--- src/rtl/idu_opnd_fetch_pkg.sv ---
// Shared widths and the registered EXU bundle type for the IDU operand-fetch stage.
package idu_opnd_fetch_pkg;

  localparam int DEF_DATA_WIDTH   = 32;
  localparam int DEF_PC_WIDTH     = 32;
  localparam int DEF_RF_DEPTH_BIT = 5;
  localparam int DEF_CTRL_WIDTH   = 16;
  localparam int SUPER_SCALAR_NUM = 2;

  typedef struct packed {
    logic [DEF_PC_WIDTH-1:0]     pc;
    logic [DEF_DATA_WIDTH-1:0]   rs1_data;
    logic [DEF_DATA_WIDTH-1:0]   rs2_data;
    logic                        rd_wen;
    logic [DEF_RF_DEPTH_BIT-1:0] rd;
    logic [DEF_CTRL_WIDTH-1:0]   ctrl;
  } exu_bundle_t;

endpackage

--- src/rtl/idu_opnd_fetch_if.sv ---
// Decode, register-file and EXU signals of the operand-fetch stage; slave is the stage's view.
interface idu_opnd_fetch_if
  import idu_opnd_fetch_pkg::*;
#(
  parameter int DATA_WIDTH   = DEF_DATA_WIDTH,
  parameter int PC_WIDTH     = DEF_PC_WIDTH,
  parameter int RF_DEPTH_BIT = DEF_RF_DEPTH_BIT,
  parameter int CTRL_WIDTH   = DEF_CTRL_WIDTH
);

  logic                    dec_of_vld      [SUPER_SCALAR_NUM-1:0];
  logic [PC_WIDTH-1:0]     dec_of_pc       [SUPER_SCALAR_NUM-1:0];
  logic [RF_DEPTH_BIT-1:0] dec_of_rs1_idx  [SUPER_SCALAR_NUM-1:0];
  logic [RF_DEPTH_BIT-1:0] dec_of_rs2_idx  [SUPER_SCALAR_NUM-1:0];
  logic                    dec_of_rd_wen   [SUPER_SCALAR_NUM-1:0];
  logic [RF_DEPTH_BIT-1:0] dec_of_rd       [SUPER_SCALAR_NUM-1:0];
  logic [CTRL_WIDTH-1:0]   dec_of_ctrl     [SUPER_SCALAR_NUM-1:0];
  logic                    of_dec_acc      [SUPER_SCALAR_NUM-1:0];

  logic [RF_DEPTH_BIT-1:0] of_rf_rs1_idx   [SUPER_SCALAR_NUM-1:0];
  logic [RF_DEPTH_BIT-1:0] of_rf_rs2_idx   [SUPER_SCALAR_NUM-1:0];
  logic [DATA_WIDTH-1:0]   rf_of_rs1_data  [SUPER_SCALAR_NUM-1:0];
  logic [DATA_WIDTH-1:0]   rf_of_rs2_data  [SUPER_SCALAR_NUM-1:0];
  logic                    rf_of_pipe_vld  [SUPER_SCALAR_NUM-1:0];
  logic                    rf_of_rd_vld    [SUPER_SCALAR_NUM-1:0];
  logic [RF_DEPTH_BIT-1:0] rf_of_rd        [SUPER_SCALAR_NUM-1:0];
  logic [DATA_WIDTH-1:0]   rf_of_byp_data  [SUPER_SCALAR_NUM-1:0];

  logic                    of_exu_vld      [SUPER_SCALAR_NUM-1:0];
  logic [PC_WIDTH-1:0]     of_exu_pc       [SUPER_SCALAR_NUM-1:0];
  logic [DATA_WIDTH-1:0]   of_exu_rs1_data [SUPER_SCALAR_NUM-1:0];
  logic [DATA_WIDTH-1:0]   of_exu_rs2_data [SUPER_SCALAR_NUM-1:0];
  logic                    of_exu_rd_wen   [SUPER_SCALAR_NUM-1:0];
  logic [RF_DEPTH_BIT-1:0] of_exu_rd       [SUPER_SCALAR_NUM-1:0];
  logic [CTRL_WIDTH-1:0]   of_exu_ctrl     [SUPER_SCALAR_NUM-1:0];
  logic                    exu_of_rdy;

  modport slave (
    input  dec_of_vld, dec_of_pc, dec_of_rs1_idx, dec_of_rs2_idx,
           dec_of_rd_wen, dec_of_rd, dec_of_ctrl,
           rf_of_rs1_data, rf_of_rs2_data, rf_of_pipe_vld, rf_of_rd_vld,
           rf_of_rd, rf_of_byp_data, exu_of_rdy,
    output of_dec_acc, of_rf_rs1_idx, of_rf_rs2_idx,
           of_exu_vld, of_exu_pc, of_exu_rs1_data, of_exu_rs2_data,
           of_exu_rd_wen, of_exu_rd, of_exu_ctrl
  );

  modport master (
    output dec_of_vld, dec_of_pc, dec_of_rs1_idx, dec_of_rs2_idx,
           dec_of_rd_wen, dec_of_rd, dec_of_ctrl,
           rf_of_rs1_data, rf_of_rs2_data, rf_of_pipe_vld, rf_of_rd_vld,
           rf_of_rd, rf_of_byp_data, exu_of_rdy,
    input  of_dec_acc, of_rf_rs1_idx, of_rf_rs2_idx,
           of_exu_vld, of_exu_pc, of_exu_rs1_data, of_exu_rs2_data,
           of_exu_rd_wen, of_exu_rd, of_exu_ctrl
  );

endinterface

--- src/rtl/idu_scoreboard.sv ---
// In-flight destination tracking: one pending bit per architectural register, x0 never pending.
module idu_scoreboard
  import idu_opnd_fetch_pkg::*;
#(
  parameter int RF_DEPTH_BIT = DEF_RF_DEPTH_BIT,
  parameter int NUM_SLOT     = SUPER_SCALAR_NUM
) (
  input  logic                      clk,
  input  logic                      rst,
  input  logic [NUM_SLOT-1:0]       set_vld,
  input  logic [RF_DEPTH_BIT-1:0]   set_rd [NUM_SLOT-1:0],
  input  logic [NUM_SLOT-1:0]       clr_vld,
  input  logic [RF_DEPTH_BIT-1:0]   clr_rd [NUM_SLOT-1:0],
  output logic [(1<<RF_DEPTH_BIT)-1:0] eff
);

  localparam int NREG = 1 << RF_DEPTH_BIT;

  logic [NREG-1:1] pend_q, pend_d;
  logic [NREG-1:1] clr_vec, set_vec;

  always_comb begin
    clr_vec = '0;
    set_vec = '0;
    for (int k = 0; k < NUM_SLOT; k++) begin
      if (clr_vld[k] && clr_rd[k] != '0) clr_vec[clr_rd[k]] = 1'b1;
      if (set_vld[k] && set_rd[k] != '0) set_vec[set_rd[k]] = 1'b1;
    end
    // Set is applied after clear so a same-cycle reissue keeps the register pending.
    pend_d = (pend_q & ~clr_vec) | set_vec;
    eff    = {pend_q & ~clr_vec, 1'b0};
  end

  always_ff @(posedge clk) begin
    if (rst) pend_q <= '0;
    else     pend_q <= pend_d;
  end

endmodule

--- src/rtl/idu_opnd_fetch.sv ---
// Dual-issue operand fetch: bypass/RF operand select, hazard check, in-order accept and a one-deep EXU output stage.
module idu_opnd_fetch
  import idu_opnd_fetch_pkg::*;
#(
  parameter int DATA_WIDTH   = DEF_DATA_WIDTH,
  parameter int PC_WIDTH     = DEF_PC_WIDTH,
  parameter int RF_DEPTH_BIT = DEF_RF_DEPTH_BIT,
  parameter int CTRL_WIDTH   = DEF_CTRL_WIDTH
) (
  input logic             clk,
  input logic             rst,
  idu_opnd_fetch_if.slave bus
);

  localparam int NS   = SUPER_SCALAR_NUM;
  localparam int NREG = 1 << RF_DEPTH_BIT;

  logic [NREG-1:0]         eff;
  logic [NS-1:0]           set_vld, clr_vld;
  logic [RF_DEPTH_BIT-1:0] set_rd [NS-1:0];
  logic [RF_DEPTH_BIT-1:0] clr_rd [NS-1:0];

  logic                    out_free;
  logic [NS-1:0]           acc, haz, rs1_rdy, rs2_rdy;
  logic [DATA_WIDTH-1:0]   rs1_val [NS-1:0];
  logic [DATA_WIDTH-1:0]   rs2_val [NS-1:0];
  logic [1:0]              wb_vld;

  logic [NS-1:0]           vld_q, vld_d;
  exu_bundle_t             bundle_q [NS-1:0];
  exu_bundle_t             bundle_d [NS-1:0];

  // Returns {ready, data}; younger writeback slot 1 wins over slot 0.
  function automatic logic [DATA_WIDTH:0] resolve_src(
    input logic [RF_DEPTH_BIT-1:0] idx,
    input logic [DATA_WIDTH-1:0]   rf_data,
    input logic [1:0]              wbv,
    input logic [RF_DEPTH_BIT-1:0] wb_rd1,
    input logic [RF_DEPTH_BIT-1:0] wb_rd0,
    input logic [DATA_WIDTH-1:0]   wb_d1,
    input logic [DATA_WIDTH-1:0]   wb_d0,
    input logic                    pending
  );
    if (idx == '0)                    return {1'b1, {DATA_WIDTH{1'b0}}};
    else if (wbv[1] && wb_rd1 == idx) return {1'b1, wb_d1};
    else if (wbv[0] && wb_rd0 == idx) return {1'b1, wb_d0};
    else if (pending)                 return {1'b0, {DATA_WIDTH{1'b0}}};
    else                              return {1'b1, rf_data};
  endfunction

  always_comb begin
    wb_vld = {bus.rf_of_rd_vld[1], bus.rf_of_rd_vld[0]};
    for (int s = 0; s < NS; s++) begin
      {rs1_rdy[s], rs1_val[s]} = resolve_src(bus.dec_of_rs1_idx[s], bus.rf_of_rs1_data[s], wb_vld,
                                             bus.rf_of_rd[1], bus.rf_of_rd[0],
                                             bus.rf_of_byp_data[1], bus.rf_of_byp_data[0],
                                             eff[bus.dec_of_rs1_idx[s]]);
      {rs2_rdy[s], rs2_val[s]} = resolve_src(bus.dec_of_rs2_idx[s], bus.rf_of_rs2_data[s], wb_vld,
                                             bus.rf_of_rd[1], bus.rf_of_rd[0],
                                             bus.rf_of_byp_data[1], bus.rf_of_byp_data[0],
                                             eff[bus.dec_of_rs2_idx[s]]);
      haz[s] = !rs1_rdy[s] || !rs2_rdy[s] ||
               (bus.dec_of_rd_wen[s] && bus.dec_of_rd[s] != '0 && eff[bus.dec_of_rd[s]]);
    end
    // Slot 1 cannot see slot 0's result this cycle, so any overlap with slot 0's rd blocks it.
    if (bus.dec_of_rd_wen[0] && bus.dec_of_rd[0] != '0 &&
        (bus.dec_of_rs1_idx[1] == bus.dec_of_rd[0] ||
         bus.dec_of_rs2_idx[1] == bus.dec_of_rd[0] ||
         bus.dec_of_rd[1]      == bus.dec_of_rd[0]))
      haz[1] = 1'b1;

    out_free = !(|vld_q) || bus.exu_of_rdy;
    acc[0]   = !rst && bus.dec_of_vld[0] && out_free && !haz[0];
    acc[1]   = bus.dec_of_vld[1] && acc[0] && !haz[1];

    for (int s = 0; s < NS; s++) begin
      set_vld[s] = acc[s] && bus.dec_of_rd_wen[s];
      set_rd[s]  = bus.dec_of_rd[s];
      clr_vld[s] = bus.rf_of_rd_vld[s];
      clr_rd[s]  = bus.rf_of_rd[s];
    end
  end

  idu_scoreboard #(
    .RF_DEPTH_BIT (RF_DEPTH_BIT),
    .NUM_SLOT     (NS)
  ) u_sb (
    .clk     (clk),
    .rst     (rst),
    .set_vld (set_vld),
    .set_rd  (set_rd),
    .clr_vld (clr_vld),
    .clr_rd  (clr_rd),
    .eff     (eff)
  );

  always_comb begin
    vld_d = vld_q;
    for (int s = 0; s < NS; s++) bundle_d[s] = bundle_q[s];
    if (out_free) begin
      vld_d = acc;
      for (int s = 0; s < NS; s++) begin
        bundle_d[s].pc       = bus.dec_of_pc[s];
        bundle_d[s].rs1_data = rs1_val[s];
        bundle_d[s].rs2_data = rs2_val[s];
        bundle_d[s].rd_wen   = bus.dec_of_rd_wen[s];
        bundle_d[s].rd       = bus.dec_of_rd[s];
        bundle_d[s].ctrl     = bus.dec_of_ctrl[s];
      end
    end
  end

  always_ff @(posedge clk) begin
    if (rst) begin
      vld_q <= '0;
      for (int s = 0; s < NS; s++) bundle_q[s] <= '0;
    end else begin
      vld_q <= vld_d;
      for (int s = 0; s < NS; s++) bundle_q[s] <= bundle_d[s];
    end
  end

  always_comb begin
    for (int s = 0; s < NS; s++) begin
      bus.of_dec_acc[s]      = acc[s];
      bus.of_rf_rs1_idx[s]   = bus.dec_of_rs1_idx[s];
      bus.of_rf_rs2_idx[s]   = bus.dec_of_rs2_idx[s];
      bus.of_exu_vld[s]      = vld_q[s];
      bus.of_exu_pc[s]       = PC_WIDTH'(bundle_q[s].pc);
      bus.of_exu_rs1_data[s] = DATA_WIDTH'(bundle_q[s].rs1_data);
      bus.of_exu_rs2_data[s] = DATA_WIDTH'(bundle_q[s].rs2_data);
      bus.of_exu_rd_wen[s]   = bundle_q[s].rd_wen;
      bus.of_exu_rd[s]       = RF_DEPTH_BIT'(bundle_q[s].rd);
      bus.of_exu_ctrl[s]     = CTRL_WIDTH'(bundle_q[s].ctrl);
    end
  end

endmodule

--- src/flat_wrapper.sv ---
// flat-port wrapper written by rule: the top's interface ports become plain ports
module idu_opnd_fetch_flat import idu_opnd_fetch_pkg::*;
#(
  parameter int DATA_WIDTH   = DEF_DATA_WIDTH,
  parameter int PC_WIDTH     = DEF_PC_WIDTH,
  parameter int RF_DEPTH_BIT = DEF_RF_DEPTH_BIT,
  parameter int CTRL_WIDTH   = DEF_CTRL_WIDTH
)
  (clk, rst, bus_dec_of_vld, bus_dec_of_pc, bus_dec_of_rs1_idx, bus_dec_of_rs2_idx, bus_dec_of_rd_wen, bus_dec_of_rd, bus_dec_of_ctrl, bus_rf_of_rs1_data, bus_rf_of_rs2_data, bus_rf_of_pipe_vld, bus_rf_of_rd_vld, bus_rf_of_rd, bus_rf_of_byp_data, bus_exu_of_rdy, bus_of_dec_acc, bus_of_rf_rs1_idx, bus_of_rf_rs2_idx, bus_of_exu_vld, bus_of_exu_pc, bus_of_exu_rs1_data, bus_of_exu_rs2_data, bus_of_exu_rd_wen, bus_of_exu_rd, bus_of_exu_ctrl);
  idu_opnd_fetch_if #(.DATA_WIDTH(DATA_WIDTH), .PC_WIDTH(PC_WIDTH), .RF_DEPTH_BIT(RF_DEPTH_BIT), .CTRL_WIDTH(CTRL_WIDTH)) bus_i ();
  input logic clk;
  input logic rst;
  input wire logic [$bits(bus_i.dec_of_vld)-1:0] bus_dec_of_vld;
  input wire logic [$bits(bus_i.dec_of_pc)-1:0] bus_dec_of_pc;
  input wire logic [$bits(bus_i.dec_of_rs1_idx)-1:0] bus_dec_of_rs1_idx;
  input wire logic [$bits(bus_i.dec_of_rs2_idx)-1:0] bus_dec_of_rs2_idx;
  input wire logic [$bits(bus_i.dec_of_rd_wen)-1:0] bus_dec_of_rd_wen;
  input wire logic [$bits(bus_i.dec_of_rd)-1:0] bus_dec_of_rd;
  input wire logic [$bits(bus_i.dec_of_ctrl)-1:0] bus_dec_of_ctrl;
  input wire logic [$bits(bus_i.rf_of_rs1_data)-1:0] bus_rf_of_rs1_data;
  input wire logic [$bits(bus_i.rf_of_rs2_data)-1:0] bus_rf_of_rs2_data;
  input wire logic [$bits(bus_i.rf_of_pipe_vld)-1:0] bus_rf_of_pipe_vld;
  input wire logic [$bits(bus_i.rf_of_rd_vld)-1:0] bus_rf_of_rd_vld;
  input wire logic [$bits(bus_i.rf_of_rd)-1:0] bus_rf_of_rd;
  input wire logic [$bits(bus_i.rf_of_byp_data)-1:0] bus_rf_of_byp_data;
  input wire logic [$bits(bus_i.exu_of_rdy)-1:0] bus_exu_of_rdy;
  output wire logic [$bits(bus_i.of_dec_acc)-1:0] bus_of_dec_acc;
  output wire logic [$bits(bus_i.of_rf_rs1_idx)-1:0] bus_of_rf_rs1_idx;
  output wire logic [$bits(bus_i.of_rf_rs2_idx)-1:0] bus_of_rf_rs2_idx;
  output wire logic [$bits(bus_i.of_exu_vld)-1:0] bus_of_exu_vld;
  output wire logic [$bits(bus_i.of_exu_pc)-1:0] bus_of_exu_pc;
  output wire logic [$bits(bus_i.of_exu_rs1_data)-1:0] bus_of_exu_rs1_data;
  output wire logic [$bits(bus_i.of_exu_rs2_data)-1:0] bus_of_exu_rs2_data;
  output wire logic [$bits(bus_i.of_exu_rd_wen)-1:0] bus_of_exu_rd_wen;
  output wire logic [$bits(bus_i.of_exu_rd)-1:0] bus_of_exu_rd;
  output wire logic [$bits(bus_i.of_exu_ctrl)-1:0] bus_of_exu_ctrl;
  assign bus_i.dec_of_vld = {>>{bus_dec_of_vld}};
  assign bus_i.dec_of_pc = {>>{bus_dec_of_pc}};
  assign bus_i.dec_of_rs1_idx = {>>{bus_dec_of_rs1_idx}};
  assign bus_i.dec_of_rs2_idx = {>>{bus_dec_of_rs2_idx}};
  assign bus_i.dec_of_rd_wen = {>>{bus_dec_of_rd_wen}};
  assign bus_i.dec_of_rd = {>>{bus_dec_of_rd}};
  assign bus_i.dec_of_ctrl = {>>{bus_dec_of_ctrl}};
  assign bus_i.rf_of_rs1_data = {>>{bus_rf_of_rs1_data}};
  assign bus_i.rf_of_rs2_data = {>>{bus_rf_of_rs2_data}};
  assign bus_i.rf_of_pipe_vld = {>>{bus_rf_of_pipe_vld}};
  assign bus_i.rf_of_rd_vld = {>>{bus_rf_of_rd_vld}};
  assign bus_i.rf_of_rd = {>>{bus_rf_of_rd}};
  assign bus_i.rf_of_byp_data = {>>{bus_rf_of_byp_data}};
  assign bus_i.exu_of_rdy = bus_exu_of_rdy;
  assign bus_of_dec_acc = {>>{bus_i.of_dec_acc}};
  assign bus_of_rf_rs1_idx = {>>{bus_i.of_rf_rs1_idx}};
  assign bus_of_rf_rs2_idx = {>>{bus_i.of_rf_rs2_idx}};
  assign bus_of_exu_vld = {>>{bus_i.of_exu_vld}};
  assign bus_of_exu_pc = {>>{bus_i.of_exu_pc}};
  assign bus_of_exu_rs1_data = {>>{bus_i.of_exu_rs1_data}};
  assign bus_of_exu_rs2_data = {>>{bus_i.of_exu_rs2_data}};
  assign bus_of_exu_rd_wen = {>>{bus_i.of_exu_rd_wen}};
  assign bus_of_exu_rd = {>>{bus_i.of_exu_rd}};
  assign bus_of_exu_ctrl = {>>{bus_i.of_exu_ctrl}};
  idu_opnd_fetch #(.DATA_WIDTH(DATA_WIDTH), .PC_WIDTH(PC_WIDTH), .RF_DEPTH_BIT(RF_DEPTH_BIT), .CTRL_WIDTH(CTRL_WIDTH)) u_core (.clk(clk), .rst(rst), .bus(bus_i));
endmodule
--- config.mk ---
export PLATFORM = asap7
export DESIGN_NAME = idu_opnd_fetch_flat
export DESIGN_NICKNAME = d
export VERILOG_FILES = /design/src/rtl/idu_opnd_fetch_pkg.sv /design/src/rtl/idu_opnd_fetch_if.sv /design/src/rtl/idu_scoreboard.sv /design/src/rtl/idu_opnd_fetch.sv /design/src/flat_wrapper.sv
export SDC_FILE = /design/constraint.sdc
export NUM_CORES = 1
export LEC_CHECK = 0
export BUFFER_PORTS_ARGS = -buffer_cell BUFx3_ASAP7_75t_R
export CAP_MARGIN = 30
export CORE_MARGIN = 2
export CORE_UTILIZATION = 29
export CORNER = BC
export DETAILED_ROUTE_END_ITERATION = 10
export GPL_TIMING_DRIVEN = 0
export PLACE_DENSITY_LB_ADDON = 0.08
export SLEW_MARGIN = 20
export SYNTH_ARGS = -nofsm -noshare
export SYNTH_HDL_FRONTEND = slang
export SYNTH_SLANG_ARGS = --single-unit
--- constraint.sdc ---
# times in ps, capacitances in fF
create_clock -name clk -period 610 [get_ports clk]
set_clock_uncertainty 10 [all_clocks]
set_input_delay 30.5 -clock clk [delete_from_list [all_inputs] [get_ports clk]]
set_output_delay 30.5 -clock clk [all_outputs]
set_load 2 [all_outputs]
==> results of run 1 <==
## placed cells by master (no fill, tap or decap), types with 31 or more instances in the layout
cell type | synthesis | final
AND2x2 | 131 | 131
AND3x1 | 84 | 84
AO21x1 | 59 | 59
AO221x1 | 155 | 155
AO32x1 | 103 | 103
BUFx2 | 197 | 832
BUFx3 | 9 | 585
DFFHQNx1 | 269 | 269
INVx1 | 302 | 302
NAND2x1 | 40 | 40
NOR2x1 | 31 | 31
OA211x2 | 176 | 176
OA21x2 | 87 | 87
OR2x2 | 176 | 176
OR3x1 | 74 | 74
## logic make-up after synthesis
logic type | synth area share
AND/OR/NAND/NOR | 0.229
buffers and inverters | 0.117
flip-flops | 0.310
AO/OA/AOI/OAI | 0.319
XOR/XNOR | 0.0253
## worst min-delay path by stage
stage	slack, ps	cells after the start	end
floorplan	30	2	u_core.bus.of_exu_vld[0]
global placement	33	2	u_core.bundle_q[0][70]
detailed placement	34	2	u_core.bundle_q[0][57]
CTS	-12	4	u_core.bundle_q[0][16]
global route	0.2	4	u_core.bundle_q[0][175]
finish	3	4	u_core.bundle_q[0][185]
## through the flow
| step | util | total power [uW] | cells |
|---|---|---|---|
| 2_1_floorplan | - | 1090 | 2112 |
| 3_3_place_gp | 0.362 | 1300 | 2959 |
| 3_5_place_dp | 0.362 | 1300 | 2959 |
| 4_1_cts | 0.422 | 2000 | 3589 |
| 5_1_grt | 0.425 | 2060 | 3623 |
| 6_report | 0.425 | 2010 | 3623 |
## cell usage after synthesis (all sizes together), types with 19 or more instances
cell / n / area (um2)
AO221: 156 / 22.8
OR3: 74 / 6.47
INV: 305 / 13.5
OR4: 19 / 1.94
OA211: 176 / 20.5
AND2: 133 / 11.8
AND4: 29 / 2.96
NAND2: 41 / 3.65
OA21: 87 / 8.88
AND3: 87 / 7.65
OR2: 176 / 15.4
AO21: 59 / 5.16
DFFHQN: 269 / 78.4
XOR2: 20 / 3.21
AO32: 103 / 12.0
NOR2: 31 / 2.71
XNOR2: 20 / 3.21
BUF: 212 / 16.1
## sequential cells by signal (all words and copies together), names as in the netlist
signal	flops
u_core.bundle_q	236
u_core.u_sb.pend_q	31
u_core.bus.of_exu_vld	2
## critical path, delay by kind of cell (launching register included)
family	cells	cell delay (ps)
compound gates	4	151
simple gates	2	43
flops	1	56
buf+inv	3	47
## power groups by stage
stage / clock, uW / combinational (uW) / sequential, uW
after floorplan: 0 / 336 / 754
after global placement: 0 / 548 / 755
after detailed placement: 0 / 548 / 755
after CTS: 606 / 659 / 735
after global routing: 626 / 694 / 735
final: 600 / 671 / 734
## final cells by class
cell class,instances,area (um2)
Timing Repair Buffer,1209,96.5
Tap cell,271,7.90
Fill cell,4708,494
Inverter,305,13.5
Clock buffer,26,6.85
Multi-Input combinational cell,1326,145
Buffer,212,16.1
Clock inverter,5,0.962
Sequential cell,269,78.4
## metal layers
| metal | vias to the layer above | global-route usage | wire length, um |
|---|---|---|---|
| M1 | 10100 | - | - |
| M2 | 14900 | 0.263 | 4280 |
| M3 | 2615 | 0.252 | 5740 |
| M4 | 567 | 0.0503 | 1650 |
| M5 | 4 | 0.0468 | 830 |
| M6 | 0 | 0 | 0 |
| M7 | - | 0 | 0 |
## timing repair
| item | 4_1_cts | 5_1_grt |
|---|---|---|
| setup buffers | 0 | 0 |
| hold endpoints to repair | 238 | 20 |
| hold buffers | 599 | 34 |
| endpoints found under the setup margin | 0 | 0 |
==> impl_results.md, run 1 <==
- Area grow syn2layout: 44.3%
- Synth Cell Area: 253 um2
- Vias per inst: 7.77
- Post-DP HPWL: between 9000 and 10000 um
- Overflow after GRT: 0
- Setup crit end kind: output pin
- Internal power: 1420 uW
- Worst slew pin tran: roughly 84 ps
- Die Span X: 33.5 um
- Antenna cells: 0
- Post-synth ARST share: 0
- Max H-tree Level: 1
- Critical path class: flop to output pin
- Final min period: between 400 and 500 ps
- Clock Power Share: 0.299
- Yosys synthesis warning count: 1
- DR iter-0 viols: 887
- Quantity of gates resized following cts: 0
- Cell variety after synth: 48
- Row Count: about 110
- Slowest CP cell: DFFHQNx1
- Critical Path Sink: bus_of_dec_acc[0]
- Vias: between 20000 and 30000
- RR Startpoint: u_core.u_sb.pend_q[18]
- Largest net degree at the start of global routing: 23
- CTS tree: built
- Nets@finish: 3680
- Critical Path Fanout Max: 10
- Min-Delay Startpoint: bus_rf_of_rs1_data[45]
- Post-placement worst setup slack: 225 ps
- Top FF cell, synth: DFFHQNx1
- Cell mode on critical path: OA211x2
- CP Launch Point: u_core.u_sb.pend_q[18]
- Setup slack after layout: just under 200 ps
- Max VDD drop: just over 0.002 V
- Register-to-Register Path Depth: 11
- Mean Syn Cell Area: 0.120 um2
- Clock Tree Root: BUFx8
- Worst path cell trace: AO221x1, OA211x2, OR3x1, OA211x2, OA211x2, NAND2x2, INVx4, BUFx12f, BUFx3
- Gr usage total: 0.125
- CP startpoint kind: flop
- FF+latch count, synth: roughly 270
- Final worst path period share: 0.684
- Sequential share of the synthesized area: 0.310
- Max_cap viols: 0
- Die area: between 1000 and 1500 um2
- Synth Instances: 2112
- R2r setup slk: about 250 ps
- Final setup viols: 0
- Fin. Hold Viols: 0
- Max Fclk: roughly 2400 MHz
- Power Dens Cells: around 5500 nW/um2
- Worst-skew pair later-pin latency: between 70 and 80 ps
- DRC: 0
- Port bufs: around 580
- Post-layout instance area: 365 um2
- Hold Slack: ~2.9 ps
- Reg power frac: 0.366
- Rel. slew slack: 0.737
- Clock tree buffer depth: 3
- Status: finished clean
- Routed wire per std cell: between 3 and 4 um
- Initial Util: 0.294
- Worst Path Arrival: between 300 and 400 ps
- First-pass DRT Iterations: 7
- Req. time, crit path: approximately 570 ps
- Clock Pin Slew Worst Setup and Hold Paths: 15 ps
- Worst R2R End: u_core.bundle_q[0][44]
- Die Height: between 30 and 40 um
- Core area: roughly 860 um2
- Logic pwr share: 0.335
- Final Wtd Congestion: about 0.62
- CP max stage delay: roughly 56 ps
- Min-Delay Path Class: input pin to flop
- DP Area: just over 300 um2
- Switching part of the total: 0.292
- IO Count: ~600
- Vias in the first global route: between 20000 and 25000
- Post-Route Setup TNS: 0 ps
- RSZ-0062 raised after global routing: no
- Global-route wire length before repair: between 15000 and 20000 um
- Routed Antenna Nets: 0
- Share of post-route cells with drive strength above 1: 0.625
- Final max-slew violation count: 0
- Clock tree sinks: ~270
- LEAKAGE: between 0.2 and 0.25 uW
- Syn Nets: 2451
- Switching power summed over all nets: between 500 and 600 uW
- Detailed Route WL: roughly 12000 um
- CTS Buf Count: 18
Power figures use the tool's default switching activity.
==> inputs of run 2 (changes only) <==
Clock period 610 ps to 400 ps, I/O delays scaled along.
==> run 2 against run 1 <==
Sequential share of layout area down 0.87 points. First-iteration DRC count grew 3.7%. Core utilization rose by 1.8 points. Clock-buffer cell count is the same. Global-route usage hardly changed. Non-clock buffer count up 212. Sequential power increased by 53%. Routed wire length up 1.4%. Final cell count is 5.9% higher. Setup slack got worse by 180 ps. Via count rose by 3.7%. Register-to-register slack worse by 220 ps. Critical path type unchanged. Largest cell class unchanged.
==> impl_results.md, run 2 (synthesized netlist as in run 1, its figures left out) <==
- Status: finished clean
- Clock Tree Root: BUFx8
- Most frequent cells in the layout: BUFx2 (1044), BUFx3 (585), INVx1 (302)
- Rel. slew slack: 0.729
- GRT Max-Usage Layer: M2
- Post-Route Setup TNS: 0 ps
- Cell mode on critical path: OA211x2
- LEAKAGE: approximately 0.25 uW
- RR Startpoint: u_core.u_sb.pend_q[31]
- First-pass DRT Iterations: 5
- Power Dens Cells: 8210 nW/um2
- WL M3: 5920 um
- Initial Util: 0.294
- Final min period: 392 ps
- Most common cell after layout, fill and taps aside: BUFx2
- Register area: 78.5 um2
- Worst-skew pair later-pin latency: between 70 and 80 ps
- Filler cells: 4743
- Detailed Route WL: approximately 13000 um
- Post-DP HPWL: roughly 9800 um
- Port bufs: about 580
- R2r setup slk: roughly 35 ps
- CP bufs+invs: 3
- Worst slew pin tran: 86.9 ps
- Non-Filler Instances: between 3000 and 4000
- Final setup viols: 0
- Routed Antenna Nets: 0
- Internal power: between 2000 and 2500 uW
- Gr usage total: 0.125
- Max Fclk: 2550 MHz
- Max H-tree Level: 1
- M3 usage: 0.252
- Hold Path Sink: u_core.bundle_q[0][154]
- Max_cap viols: 0
- Reg power frac: 0.358
- Footprint of the multi-input gates: 145 um2
- Worst path top cell family by delay: compound AO/OA/AOI/OAI gates
- Largest net degree at the start of global routing: 23
- Global-route wire length before repair: 16800 um
- Final Wtd Congestion: between 0.6 and 0.7
- CTS Buf Count: 18
- M2 Routed Length: between 4000 and 5000 um
- Die Span X: approximately 34 um
- CTS tree: built
- Area grow syn2layout: 50.5%
- Vias: a little under 30000
- Min-Delay Startpoint: bus_rf_of_byp_data[46]
- DP Area: just over 300 um2
- Die Height: approximately 34 um
- Final worst path period share: 0.980
- DP Cell Count: between 2000 and 3000
- Share of post-route cells with drive strength above 1: 0.648
- RSZ-0062 raised after global routing: no
- CP startpoint kind: flop
- Setup crit end kind: output pin
- Clock tree buffer depth: 3
- Core area: approximately 860 um2
- Vias per inst: between 7 and 8
- M4 usage in global routing: 0.0473
- Biggest register: u_core.bundle_q
- Switching part of the total: 0.292
- DR iter-0 viols: 920
- Antenna cells: 0
- Overflow after GRT: 0
- Max reg flops: around 240
- Logic pwr share: 0.349
- Register-to-Register Path Depth: 12
- Clock Pin Slew Worst Setup and Hold Paths: ~15 ps
- Critical Path Fanout Max: 10
- CP max stage delay: 45 ps
- Worst Path Arrival: between 300 and 400 ps
- IO Count: around 600
- M2 Use GR: 0.263
- Final max-slew violation count: 0
- Hold Slack: between 2 and 2.5 ps
- Routed wire per std cell: roughly 3.3 um
- Clock tree sinks: 269
- Die area: roughly 1100 um2
- Row Count: between 100 and 150
- Clock Power Share: 0.293
- Min-Delay Path Class: input pin to flop
- Post-layout instance area: 381 um2
- DRC: 0
- Critical path class: flop to output pin
- Hold path cells: 5
- M4 routed WL: between 1500 and 2000 um
- Post-CTS setup repair buffer count: 0
- Vias in the first global route: roughly 25000
- Worst path cell trace: AO221x1, OA211x2, OR5x1, OA211x2, OA211x2, NAND2x2, INVx4, BUFx12f, BUFx3
- Nets@finish: ~3900
- Req. time, crit path: 370 ps
- Slowest CP cell: AO221x1
- Max VDD drop: a little under 0.003 V
- Worst R2R End: u_core.bundle_q[0][197]
- Fin. Hold Viols: 0
- Switching power summed over all nets: 913 uW
==> run 2: cell count changes in the layout (fill, tap and decap cells not counted) <==
cell / previous run / this run
AO221x2: 1 / 2
BUFx2: 832 / 1044
DFFHQNx2: 0 / 1
AO221x1: 155 / 154
DFFHQNx1: 269 / 268
==> run 2: worst max path at each step <==
stage	startpoint	endpoint	slack, ps	depth (start not counted)
global route	u_core.u_sb.pend_q[26]	bus_of_dec_acc[0]	2	9
global placement	bus_rf_of_rd[2]	u_core.bundle_q[0][193]	25	12
CTS	u_core.u_sb.pend_q[18]	bus_of_dec_acc[0]	7	9
floorplan	bus_rf_of_rd[4]	u_core.u_sb.pend_q[6]	86	13
detailed placement	bus_rf_of_rd[2]	u_core.bundle_q[0][193]	25	12
finish	u_core.u_sb.pend_q[26]	bus_of_dec_acc[0]	8	9
==> run 2: cell type report <==
class	count	area share
Sequential cell	269	0.206
Multi-Input combinational cell	1326	0.381
Tap cell	271	0.0207
Timing Repair Buffer	1421	0.294
Clock buffer	26	0.0180
Buffer	212	0.0423
Clock inverter	5	0.00253
Inverter	305	0.0353
==> run 2: metal layers <==
layer	share of wire	vias up
M1	-	10500
M2	0.34	15300
M3	0.47	2771
M4	0.13	589
M5	0.063	4
M6	0.00032	0
M7	0	-
==> run 2: power groups by stage <==
| stage | combinational (uW) | clock, uW | sequential [uW] |
|---|---|---|---|
| 6_report | 1090 | 916 | 1120 |
| 3_3_place_gp | 835 | 0 | 1150 |
| 3_5_place_dp | 836 | 0 | 1150 |
| 5_1_grt | 1130 | 954 | 1120 |
| 2_1_floorplan | 512 | 0 | 1150 |
| 4_1_cts | 1000 | 924 | 1120 |
==> run 2: worst min-delay path: stages <==
cell	delay, ps
BUFx2	11
BUFx3	12
OR3x1	10
AO32x1	16
BUFx2	13
==> run 2: per-stage QoR <==
| step | util | setup WS [ps] | total power [uW] |
|---|---|---|---|
| finish | 0.443 | 7.85 | 3130 |
| global route | 0.443 | 2.23 | 3200 |
| CTS | 0.422 | 6.66 | 3050 |
| detailed placement | 0.362 | 25.2 | 1990 |
| global placement | 0.362 | 24.8 | 1990 |
| floorplan | - | 85.9 | 1660 |
==> run 2: repair_timing <==
item | 4_1_cts | 5_1_grt
setup endpoints to repair | 2 | 1
pin swaps | 0 | 0
gates resized for setup | 1 | 1
endpoints found under the hold margin | 264 | 146
hold buffers | 601 | 244
==> inputs of run 3 (changes only) <==
Settings changed: PLACE_DENSITY_LB_ADDON 0.08 to 0.15.
==> run 3 against run 2 <==
The run now ends with negative hold slack unresolved. Critical path depth unchanged. Clock power down 8.0%. Sequential power about the same. Hold slack worse by 4.3 ps. Clock-buffer cell count down 2. Flip-flop and latch count unchanged. Register-to-register slack better by 12 ps. Final cell count down 0.70%. Cell area down 0.67%. Combinational power about the same. Critical path type unchanged. Highest routed layer is now M7.
==> impl_results.md, run 3 (synthesized netlist as in run 1, its figures left out) <==
- Max VDD drop: about 0.0041 V
- Clock tree buffer depth: 3
- Vias per inst: around 7.6
- Clock tree sinks: 269
- Power Dens Cells: between 8000 and 9000 nW/um2
- Min-Delay Startpoint: bus_rf_of_byp_data[9]
- Worst slew pin tran: just over 80 ps
- IO Count: around 600
- Status: finished with violations
- Max Fclk: 2550 MHz
- Detailed Route WL: around 13000 um
- Initial Util: 0.294
- Overflow after GRT: 0
- Routed wire per std cell: 3.29 um
- Worst Path Arrival: between 300 and 400 ps
- Worst-skew pair later-pin latency: approximately 73 ps
- Filler cells: 4504
- RSZ-0062 raised after global routing: no
- Die area: around 1100 um2
- Post-Route Setup TNS: 0 ps
- CP startpoint kind: flop
- CTS Buf Count: 17
- Max H-tree Level: 1
- Vias: slightly below 30000
- Pwr Total: about 3000 uW
- Post-DP HPWL: just under 10000 um
- Hold path cells: 5
- Row Count: between 100 and 150
- Slowest CP cell: OR3x1
- Worst path cell trace: OR3x1, AO222x2, OR5x1, OR3x1, OA211x2, NAND2x2, INVx4, BUFx12f, BUFx3
- Most common cell after layout, fill and taps aside: BUFx2
- Global-route wire length before repair: between 15000 and 20000 um
- Die Height: 33.5 um
- Die Span X: 33.5 um
- CP max stage delay: ~44 ps
- Critical Path Fanout Max: 10
- Vias in the first global route: 24600
- Area grow syn2layout: 49.4%
- Hold Slack: -2.06 ps
- LEAKAGE: roughly 0.24 uW
- DR iter-0 viols: just under 1000
- Core area: ~860 um2
- Final worst path period share: 0.980
- Max_cap viols: 0
- Port bufs: 576
- Worst R2R End: u_core.bundle_q[0][194]
- Final Wtd Congestion: 0.650
- Critical path class: flop to output pin
- R2r setup slk: roughly 47 ps
- Clock Pin Slew Worst Setup and Hold Paths: 18 ps
- Final setup viols: 0
- Register-to-Register Path Depth: 11
- Cell mode on critical path: OR3x1
- Routed Antenna Nets: 0
- Rel. slew slack: 0.748
- Share of post-route cells with drive strength above 1: 0.645
- CTS tree: built
- RR Startpoint: u_core.u_sb.pend_q[23]
- Post-placement worst setup slack: about 30 ps
- Setup slack after layout: 8.17 ps
- Min-Delay Path Class: input pin to flop
- Final max-slew violation count: 0
- Final min period: between 300 and 400 ps
- Most frequent cells in the layout: BUFx2 (1019), BUFx3 (587), INVx1 (302)
- Hold Path Sink: u_core.bundle_q[0][31]
- Failing checks: negative hold slack
- Fin. Hold Viols: 3
- Setup crit end kind: output pin
- Req. time, crit path: approximately 370 ps
- Antenna cells: 0
- Largest net degree at the start of global routing: 25
- DRC: 0
- Biggest register: u_core.bundle_q
- First-pass DRT Iterations: 5
- Nets@finish: around 3900
- Max reg flops: roughly 240
- Gr usage total: 0.124
- Clock Tree Root: BUFx8
[run 3: cell count changes in the layout (fill, tap and decap cells not counted), sizes merged]
cell / before / now
BUF: 1659 / 1632
[run 3: critical path: cells and delay by family (launching register included)]
kind	cells	cell delay, ps
AOI/OAI and AO/OA	2	68
buffers and inverters	3	47
DFF	1	44
and+or+nand+nor	4	121
[run 3: metrics by stage]
| stage | area [um2] | cells | utilization |
|---|---|---|---|
| 2_1_floorplan | 253 | 2112 | - |
| 3_3_place_gp | 311 | 2959 | 0.362 |
| 3_5_place_dp | 311 | 2959 | 0.362 |
| 4_1_cts | 362 | 3586 | 0.421 |
| 5_1_grt | 378 | 3808 | 0.440 |
| 6_report | 378 | 3808 | 0.440 |
[run 3: how the worst max path moves through the flow]
stage | from | end | slack [ps] | cells past startpoint
after detailed placement | bus_rf_of_rd[2] | u_core.bundle_q[0][190] | 30 | 12
final | u_core.u_sb.pend_q[25] | bus_of_dec_acc[0] | 8 | 9
after global placement | bus_rf_of_rd[2] | u_core.bundle_q[0][190] | 31 | 12
after CTS | u_core.u_sb.pend_q[18] | bus_of_dec_acc[0] | 7 | 9
after floorplan | bus_rf_of_rd[4] | u_core.u_sb.pend_q[6] | 86 | 13
after global routing | u_core.u_sb.pend_q[25] | bus_of_dec_acc[0] | 2 | 9
[run 3: layer usage]
metal  global-route usage  wire [um]  vias up
M7               0.000942         11        -
M5                 0.0526        877       10
M4                 0.0570       1800      612
M1                      -          -    10500
M3                  0.239       5610     2742
M2                  0.260       4220    15300
M6                      0          4        2
[run 3: area by class of cell]
class,count,area [um2],area share
Multi-Input combinational cell,1326,145,0.384
Clock inverter,5,0.962,0.00254
Buffer,212,16.1,0.0426
Clock buffer,24,6.09,0.0161
Timing Repair Buffer,1396,110,0.291
Sequential cell,269,78.5,0.207
Inverter,305,13.5,0.0356
Tap cell,271,7.90,0.0209
[run 3: report_power, final]
group / internal (uW) / switching (uW)
combinational: 615 / 467
sequential: 1100 / 20.2
clock: 435 / 408
total: 2150 / 896
[run 3: what timing repair did]
action | in CTS | in global routing
hold endpoints to repair | 266 | 131
resized for setup | 1 | 1
setup buffers | 0 | 2
setup endpoints to repair | 2 | 1
hold buffers | 598 | 220
